**src/rtl/clock_ctrl_pkg.sv**
```systemverilog
// Shared types and constants for the clock sequencer: mode encoding,
// default terminal counts and the count bus width.
package clock_ctrl_pkg;

   typedef enum logic [1:0] {
      MODE_RUN      = 2'd0,
      MODE_SET_HOUR = 2'd1,
      MODE_SET_MIN  = 2'd2
   } mode_t;

   localparam int CNT_W        = 16;
   localparam int SEC_MAX_DEF  = 59;
   localparam int MIN_MAX_DEF  = 59;
   localparam int HOUR_MAX_DEF = 23;

endpackage

```
**src/rtl/tick_gen.sv**
```systemverilog
// Free-running clk divider: tick on the last cycle of each TICK_DIV period,
// half_tick twice per period (blink cadence); clr restarts the period.
module tick_gen #(
   parameter int TICK_DIV = 50_000_000
) (
   input  logic clk,
   input  logic rst,
   input  logic clr,
   output logic tick,
   output logic half_tick
);

   localparam int DIV_W = $clog2(TICK_DIV);

   logic [DIV_W-1:0] div;

   assign tick      = (div == DIV_W'(TICK_DIV - 1));
   assign half_tick = tick || (div == DIV_W'(TICK_DIV / 2 - 1));

   // NOTE: reset is sampled on the clock edge; state uses non-blocking assignments only.
   always_ff @(posedge clk) begin
      if (!rst || clr) div <= '0;
      else if (tick)   div <= '0;
      else             div <= div + 1'b1;
   end

endmodule

```
**src/rtl/clock_seq_ctrl.sv**
```systemverilog
// Strobe sequencer and RUN/SET_HOUR/SET_MIN mode FSM for the hh:mm:ss chain.
// Define CLOCK_SEQ_ALARM_EN to add the alarm comparator and its ports.
module clock_seq_ctrl
   import clock_ctrl_pkg::*;
#(
   parameter int TICK_DIV = 50_000_000,
   parameter int SEC_MAX  = SEC_MAX_DEF,
   parameter int MIN_MAX  = MIN_MAX_DEF,
   parameter int HOUR_MAX = HOUR_MAX_DEF
) (
   input  logic             clk,
   input  logic             rst,
   input  logic             btn_mode,
   input  logic             btn_inc,
   input  logic [CNT_W-1:0] sec_cnt,
   input  logic [CNT_W-1:0] min_cnt,
   input  logic [CNT_W-1:0] hour_cnt,
`ifdef CLOCK_SEQ_ALARM_EN
   input  logic             alarm_on,
   input  logic [CNT_W-1:0] alarm_hour,
   input  logic [CNT_W-1:0] alarm_min,
   output logic             alarm,
`endif
   output logic             en_sec,
   output logic             en_min,
   output logic             en_hour,
   output logic [1:0]       mode,
   output logic             blink
);

   localparam logic [CNT_W-1:0] SEC_TERM  = CNT_W'(SEC_MAX);
   localparam logic [CNT_W-1:0] MIN_TERM  = CNT_W'(MIN_MAX);
   localparam logic [CNT_W-1:0] HOUR_TERM = CNT_W'(HOUR_MAX);

   mode_t mode_q, mode_d;
   logic  tick, half_tick, div_clr;
   logic  en_sec_d, en_min_d, en_hour_d, blink_d;
   logic  press_consumed, mode_adv, inc_req;

   // Hours wrap inside the hour counter itself; the terminal is kept for interface symmetry.
   logic  unused_cfg;
   assign unused_cfg = ^HOUR_TERM;

`ifdef CLOCK_SEQ_ALARM_EN
   logic alarm_q, alarm_d, alarm_hit;

   assign alarm_hit      = (hour_cnt == alarm_hour) && (min_cnt == alarm_min) && (sec_cnt == '0);
   assign press_consumed = alarm_q && (btn_mode || btn_inc);
   assign alarm          = alarm_q;

   always_comb begin
      alarm_d = alarm_q;
      if (!alarm_on)                                alarm_d = 1'b0;
      else if (press_consumed)                      alarm_d = 1'b0;
      else if (mode_q == MODE_RUN && alarm_hit)     alarm_d = 1'b1;
   end

   always_ff @(posedge clk) begin
      if (!rst) alarm_q <= 1'b0;
      else      alarm_q <= alarm_d;
   end
`else
   logic unused_hour;
   assign unused_hour    = ^hour_cnt;
   assign press_consumed = 1'b0;
`endif

   // A press that silences the alarm does nothing else; mode beats inc.
   assign mode_adv = btn_mode && !press_consumed;
   assign inc_req  = btn_inc && !btn_mode && !press_consumed;

   tick_gen #(.TICK_DIV(TICK_DIV)) u_tick_gen (
      .clk       (clk),
      .rst       (rst),
      .clr       (div_clr),
      .tick      (tick),
      .half_tick (half_tick)
   );

   // NOTE: every combinational output gets a default first so no latch is inferred.
   always_comb begin
      mode_d    = mode_q;
      en_sec_d  = 1'b0;
      en_min_d  = 1'b0;
      en_hour_d = 1'b0;
      blink_d   = blink;
      div_clr   = 1'b0;
      unique case (mode_q)
         MODE_RUN: begin
            blink_d = 1'b0;
            if (mode_adv) begin
               mode_d  = MODE_SET_HOUR;
               blink_d = 1'b1;
            end else if (tick) begin
               en_sec_d  = 1'b1;
               en_min_d  = (sec_cnt == SEC_TERM);
               en_hour_d = (sec_cnt == SEC_TERM) && (min_cnt == MIN_TERM);
            end
         end
         MODE_SET_HOUR: begin
            if (mode_adv) begin
               mode_d  = MODE_SET_MIN;
               blink_d = 1'b1;
            end else begin
               en_hour_d = inc_req && !en_hour;
               if (half_tick) blink_d = !blink;
            end
         end
         MODE_SET_MIN: begin
            if (mode_adv) begin
               mode_d  = MODE_RUN;
               blink_d = 1'b0;
               div_clr = 1'b1;
            end else begin
               en_min_d = inc_req && !en_min;
               if (half_tick) blink_d = !blink;
            end
         end
         default: begin
            mode_d  = MODE_RUN;
            blink_d = 1'b0;
         end
      endcase
   end

   always_ff @(posedge clk) begin
      if (!rst) begin
         mode_q  <= MODE_RUN;
         en_sec  <= 1'b0;
         en_min  <= 1'b0;
         en_hour <= 1'b0;
         blink   <= 1'b0;
      end else begin
         mode_q  <= mode_d;
         en_sec  <= en_sec_d;
         en_min  <= en_min_d;
         en_hour <= en_hour_d;
         blink   <= blink_d;
      end
   end

   assign mode = mode_q;

endmodule

```
**config.mk**
```make
export PLATFORM = ihp-sg13g2
export DESIGN_NAME = clock_seq_ctrl
export DESIGN_NICKNAME = d
export VERILOG_FILES = /design/src/rtl/clock_ctrl_pkg.sv /design/src/rtl/tick_gen.sv /design/src/rtl/clock_seq_ctrl.sv
export SDC_FILE = /design/constraint.sdc
export NUM_CORES = 1
export LEC_CHECK = 0
export ABC_AREA = 1
export BUFFER_PORTS_ARGS = -buffer_cell sg13g2_buf_2
export CORE_MARGIN = 30
export CORE_UTILIZATION = 52
export CTS_BUF_LIST = sg13g2_buf_8 sg13g2_buf_16
export CTS_CLUSTER_DIAMETER = 120
export DETAILED_ROUTE_END_ITERATION = 7
export PLACE_DENSITY_LB_ADDON = 0.3
export SETUP_SLACK_MARGIN = 0.5
export SLEW_MARGIN = 20
export SYNTH_ARGS = -nofsm -noshare
export SYNTH_HDL_FRONTEND = slang
export SYNTH_SLANG_ARGS = --single-unit
```
**constraint.sdc**
```tcl
create_clock -name clk -period 1.6 [get_ports clk]
set_input_delay 0.32 -clock clk [delete_from_list [all_inputs] [get_ports clk]]
set_output_delay 0.32 -clock clk [all_outputs]
set_load 0.05 [all_outputs]
```
==> impl_metrics.tcl, run 1 <==
set metrics [dict create \
    min_period_over_period_pct 87.9 \
    drv_fanout 0 \
    grt_start_max_net_pins 9 \
    fin_area_mm2 0.00468 \
    cts_num_sinks 32 \
    route.metal4.wl_um 326 \
    seq_area_frac_synth_pct 49.1 \
    grt_first_pass_wirelength_um 10800 \
    crit_type "flop to flop" \
    max_cap_viol_count 0 \
    crit_fanout 4 \
    n_tap_cell 0 \
    hold_class "flop to flop" \
    timing.fmax_mhz 711 \
    arrival_ns 1.45 \
    ys_ff_latch 32 \
    syn_inst 227 \
    postCtsHoldBufs 0 \
    grt_pass1_vias 1812 \
    min_period_ns 1.41 \
    yosysWarnings 1 \
    gp_congestion 0.602 \
    status "finished, final reports clean" \
    synth_cell_types 21 \
    die_x_um 138 \
    reg2reg_depth 15 \
    start_kind "flop" \
    power.density_mw_per_mm2 410 \
    initial_core_util_pct 54.3 \
    fp-row-count 20 \
    final-hold-violation-count 0 \
    ant_nets 0 \
    htreeDepth 3 \
    grt.overflow.total 0 \
    drv_slew 0 \
    dpl.hpwl_um 5030 \
    vias_per_cell 5.19 \
    drt_wl_total_um 7330 \
    p_leak_nw 103 \
    fin_skew_ns 0.00316 \
    holdPathStages 2 \
    final_nets 407 \
    via_count 1867 \
    cts_max_path_buffers 2 \
    crit_path_start "u_tick_gen.div[2]" \
    fill_cells 253 \
    core_mm2 0.00588 \
    antenna_found_initial 0 \
    drive_gt1_share_pct 31.1 \
    placed_cell_area_mm2 0.00381 \
    regArea_mm2 0.00157 \
    crit_path_end_kind "flop" \
    wl_per_cell_um 20.4 \
    wl_metal2_um 3700 \
    cts-root-buf "buf_8" \
    drtIter0Drc 111 \
    rsz0062_at_grt "yes" \
    dieArea_mm2 0.0191 \
    crit_end "u_tick_gen.div[4]" \
    syn_to_final_growth_pct 46.5 \
    numCtsBuffers 9 \
    wl_metal3_um 3310 \
    io_buffers 41 \
    cp.required_ns 1.64 \
    ff2ff_setup_slack_ns 0.19 \
    ios 58 \
    r2r_start "u_tick_gen.div[2]" \
    syn_area_per_cell_um2 14.1 \
    drt_pre_antenna_iters 4 \
    fin_util_pct 79.5 \
    setup_tns_ns 0 \
    setup_viol 0 \
    drc 0 \
    syn-cell-area_mm2 0.00319 \
    tightest_slew_ns 0.287 \
    multi_input_area_mm2 0.00161 \
    fp.dieH_um 138 \
    regToRegEndpoint "u_tick_gen.div[4]" \
    gr-usage-all-layers_pct 4.96 \
    cts.clk_slew.worst_paths_ns 0.02 \
    slew_headroom_pct 88.5 \
    irDropWorstVdd_v 0.00872 \
    clock_latency_ns 0.17 \
    cts_tree "built" \
    n_antenna_cell 0 \
]
==> worst max-delay path, stage by stage (launching register included) <==
cell	delay, ns
dfrbpq_1	0.20
inv_2	0.04
nor3_2	0.14
buf_1	0.10
buf_1	0.07
buf_1	0.07
buf_1	0.07
buf_1	0.07
buf_2	0.07
buf_1	0.06
buf_1	0.06
buf_1	0.07
buf_1	0.07
buf_2	0.08
nor2_2	0.04
nor3_2	0.08
==> power by group <==
group	internal [W]	total [W]	switching (W)
Sequential	0.00111	0.00111	0.00000959
Clock	0.000425	0.000663	0.000238
Combinational	0.0000650	0.000140	0.0000755
Total	0.00160	0.00192	0.000324
==> flip-flops by register name (all words and copies together), names as in the netlist <==
name,cells
blink,1
en_hour,1
en_min,1
en_sec,1
mode,2
u_tick_gen.div,26
==> cells in the mapped netlist, drive strengths merged <==
master / instances / share of area [%]
nor4: 9 / 3.1
a21oi: 8 / 2.3
nand3b: 4 / 1.6
nand3: 12 / 3.4
nand4: 8 / 2.7
nor2: 46 / 11
tiehi: 1 / 0.23
nand2b: 1 / 0.45
nand2: 26 / 6.0
buf: 2 / 0.57
dfrbpq: 32 / 49
o21ai: 3 / 0.85
xnor2: 1 / 0.45
nor3: 33 / 10
and4: 2 / 0.91
nor2b: 3 / 0.85
inv: 34 / 5.8
and3: 2 / 0.80
==> area by class of cell <==
cell class	count	share of cell area, %
clock buffer	9	4.54
tie	32	4.97
clock inverter	7	0.815
inverter	34	4.19
sequential	32	33.6
timing repair buffer	88	17.5
multi-input combinational	158	34.3
==> cell usage in the layout (no fill, tap or decap), drive strengths merged <==
cell type | synthesis | routed
nor2 | 46 | 46
and4 | 2 | 2
tiehi | 1 | 32
buf | 2 | 97
inv | 34 | 41
nor4 | 9 | 9
nor3 | 33 | 33
and3 | 2 | 2
nor2b | 3 | 3
o21ai | 3 | 3
nand3b | 4 | 4
xnor2 | 1 | 1
nand3 | 12 | 12
a21oi | 8 | 8
nand2b | 1 | 1
dfrbpq | 32 | 32
nand4 | 8 | 8
nand2 | 26 | 26
==> cells by family (layout without fill, tap and decap cells) <==
group,after synthesis,in the layout,synth area share [%]
other cells,1,32,0.227
compound gates,11,11,3.13
flops,32,32,49.1
xor+xnor,1,1,0.455
simple gates,146,146,40.7
buf+inv,36,138,6.37
==> through the flow <==
stage	setup WS (ns)	total power [W]	hold slack, ns	instances
floorplan	0.373	0.00118	0.248	258
global placement	0.180	0.00122	0.255	302
detailed placement	0.129	0.00123	0.258	302
CTS	0.259	0.00192	0.315	354
global route	0.0902	0.00198	0.331	360
finish	0.193	0.00192	0.321	360
==> worst min path at each step <==
stage / to / slack (ns) / from
final: u_tick_gen.div[3] / 0.32 / u_tick_gen.div[3]
after global routing: mode[1] / 0.33 / rst
after CTS: u_tick_gen.div[2] / 0.32 / u_tick_gen.div[2]
after detailed placement: u_tick_gen.div[0] / 0.26 / u_tick_gen.div[0]
after global placement: u_tick_gen.div[0] / 0.26 / u_tick_gen.div[0]
after floorplan: u_tick_gen.div[0] / 0.25 / u_tick_gen.div[0]
==> per-layer routing <==
layer / vias up / part of all wire [%] / GRT usage (%)
Metal5: - / 0 / 0
Metal4: 0 / 4.4 / 0
Metal1: 1015 / - / -
Metal3: 43 / 45 / 8.26
Metal2: 809 / 50 / 12.0
==> what timing repair did <==
action / in CTS / in global routing
pin swaps: 17 / 7
setup buffers: 36 / 6
hold endpoints to repair: 0 / 0
setup endpoints to repair: 30 / 30
gates resized for setup: 33 / 27
cloned: 0 / 0
Power figures use the tool's default switching activity.
==> run 2, diff against run 1 <==
CTS_BUF_LIST = not set   (was sg13g2_buf_8 sg13g2_buf_16)
SYNTH_HIERARCHICAL = 1   (was not set)
clock period = 1.57 ns   (was 1.6 ns; I/O delays follow)
==> impl_metrics.tcl, run 2 <==
set metrics [dict create \
    status "finished, violations left" \
    violations "setup timing" \
    drtIter0Drc 116 \
    slowest_stage "dfrbpq_2" \
    ant_nets 0 \
    r2r_start "u_tick_gen/div[0]" \
    hold_class "input port to flop" \
    holdCritStartpoint "rst" \
    crit_fanout 6 \
    clockPowerShare_pct 27.6 \
    syn_inst 212 \
    fp-row-count 20 \
    crit_chain "nand2_2 -> nor3_2 -> nand4_1 -> buf_2 -> nor3_2 -> nand4_1 -> buf_2 -> nor3_2 -> buf_1 -> nand4_1 -> nand2_1 -> nor2b_2" \
    combPwrFrac_pct 7.7 \
    synth_common_cells "nor2_1, dfrbpq_1, inv_1" \
    postCtsHoldBufs 0 \
    irDropWorstVdd_v 0.00509 \
    ios 58 \
    largest_reg_flops 26 \
    grt_start_max_net_pins 9 \
    route.metal4.wl_um 856 \
    cts_tree "built" \
    cp.required_ns 1.69 \
    core_mm2 0.00577 \
    layout_common_cells "buf_2, buf_1, tiehi" \
    numCtsBuffers 9 \
    fin_util_pct 80.9 \
    synth.area.top_cells "dfrbpq_1, nor2_1, nor3_1" \
    final_cells 356 \
    setup_viol 8 \
    synth-main-ff-cell "dfrbpq_1" \
    max_cap_viol_count 0 \
    tightest_slew_ns 0.217 \
    yosysWarnings 4 \
    holdPathStages 3 \
    swShare_pct 17.1 \
    syn_to_final_growth_pct 53.1 \
    slew_headroom_pct 91.4 \
    largest-register "u_tick_gen/div" \
    wl_metal3_um 2560 \
    n_tap_cell 0 \
    regToRegEndpoint "u_tick_gen/div[25]" \
    min_period_ns 1.64 \
    fin_ws_ns -0.0699 \
    crit_path_start "u_tick_gen/div[0]" \
    layout_commonest_cell "buf_2" \
    ys_ff_latch 32 \
    min_period_over_period_pct 104 \
    place_ws_ns 0.0146 \
    synth_mux_area_share_pct 0 \
    io_buffers 41 \
    power.density_mw_per_mm2 372 \
    cts-root-buf "buf_4" \
    ff2ff_setup_slack_ns -0.07 \
    power.total_w 0.00174 \
    gr-usage-all-layers_pct 5.65 \
    dieArea_mm2 0.0187 \
    drv_slew 0 \
    final_nets 403 \
    fp.dieH_um 137 \
    grt.overflow.total 0 \
    synth_comb_area_leader "simple AND/OR/NAND/NOR gates" \
    syn-cell-area_mm2 0.00305 \
    slowest_delay_ns 0.19 \
    seq_area_frac_synth_pct 51.4 \
    pwr-share-seq_pct 64.8 \
    fin_skew_ns 0.0104 \
    clock_latency_ns 0.23 \
    cts_num_sinks 32 \
    htreeDepth 3 \
    grt_first_pass_wirelength_um 11100 \
    p_sw_w 0.000297 \
    drc 0 \
    yosysTopAreaCellShare_pct 51.4 \
    drt_wl_total_um 8430 \
    crit_path_end_kind "flop" \
    cts_max_path_buffers 2 \
    cts.clk_slew.worst_paths_ns 0.04 \
    drt_pre_antenna_iters 4 \
    drive_gt1_share_pct 37.6 \
    dpl.hpwl_um 4730 \
    vias_per_cell 5.45 \
    gp_congestion 0.518 \
    dp_cells 293 \
    intPower_w 0.00144 \
    n_antenna_cell 0 \
    antenna_found_initial 0 \
    synth_compound_area_share_pct 2.86 \
    synthSimpleGateAreaFrac_pct 38.6 \
    timing.fmax_mhz 610 \
    final-hold-violation-count 0 \
    rsz0062_at_grt "yes" \
    start_kind "flop" \
    synthXorXnorAreaFrac_pct 0.476 \
    synth_cell_types 24 \
    grt_pass1_vias 1729 \
    arrival_ns 1.76 \
    wl_metal2_um 5010 \
    hold_path_end "en_min" \
    via_count 1940 \
    p_leak_nw 105 \
    synth_largest_area_cell "dfrbpq_1" \
    wl_per_cell_um 23.7 \
    reg2reg_depth 12 \
    die_x_um 137 \
    synth.most_common_cell "nor2_1" \
    crit_type "flop to flop" \
    initial_core_util_pct 52.9 \
    drv_fanout 0 \
    syn_area_per_cell_um2 14.4 \
]
-- run 2: cell types whose count changed after synthesis, moves of 4 or more --
cell      change
nor2_1        -7
nand3_1       -6
nor2b_1       +6
inv_1         -4
nand3b_1      -4
nor4_1        -4
-- run 2: layout make-up --
cell class	count	area [um^2]
Clock buffer	16	181
Timing Repair Buffer	100	958
Sequential cell	32	1570
Tie cell	32	232
Inverter	31	209
Multi-Input combinational cell	145	1510
Fill cell	210	1100
-- run 2: how the worst max path moves through the flow --
stage / depth (start not counted) / end
after floorplan: 9 / u_tick_gen/div[25]
after global placement: 10 / u_tick_gen/div[25]
after detailed placement: 11 / u_tick_gen/div[21]
after CTS: 11 / u_tick_gen/div[23]
after global routing: 13 / u_tick_gen/div[15]
final: 12 / u_tick_gen/div[25]
-- run 2: timing repair --
item                       in CTS  in global routing
setup endpoints to repair      30                 30
pin swaps                      10                 17
setup buffers                  36                 11
gates resized for setup        45                 33
-- run 2: worst max-delay path, delay by kind of cell, from the launching register on --
family	cells	cell delay (ns)
AND/OR/NAND/NOR	9	0.97
buffers and inverters	3	0.38
flip-flops	1	0.19
-- run 2: kinds of logic (layout without fill, tap and decap cells) --
kind of cell	count (synthesis)	count (layout)
simple gates	135	135
buf+inv	33	147
other cells	2	32
xor+xnor	1	1
flops	32	32
compound gates	9	9
-- run 2: per-layer routing --
metal | track usage (%) | vias up | part of all wire (%)
Metal1 | - | 962 | -
Metal2 | 17.4 | 847 | 60
Metal3 | 6.50 | 131 | 30
Metal4 | 0.0507 | 0 | 10
Metal5 | 0 | - | 0
-- run 2: power groups by stage --
| stage | logic (W) | registers, W | clock network (W) |
|---|---|---|---|
| after global routing | 0.000143 | 0.00112 | 0.000523 |
| final | 0.000133 | 0.00113 | 0.000479 |
| after CTS | 0.000111 | 0.00113 | 0.000474 |
| after detailed placement | 0.0000973 | 0.00114 | 0 |
| after global placement | 0.0000955 | 0.00114 | 0 |
| after floorplan | 0.0000430 | 0.00115 | 0 |
-- run 2: stage by stage --
stage	hold slack, ns	instance area (um^2)	setup TNS [ns]
2_1_floorplan	0.247	3270	0
3_3_place_gp	0.256	3720	0
3_5_place_dp	0.260	3720	0
4_1_cts	0.269	4380	0
5_1_grt	0.257	4670	-1.88
6_report	0.279	4670	-0.205
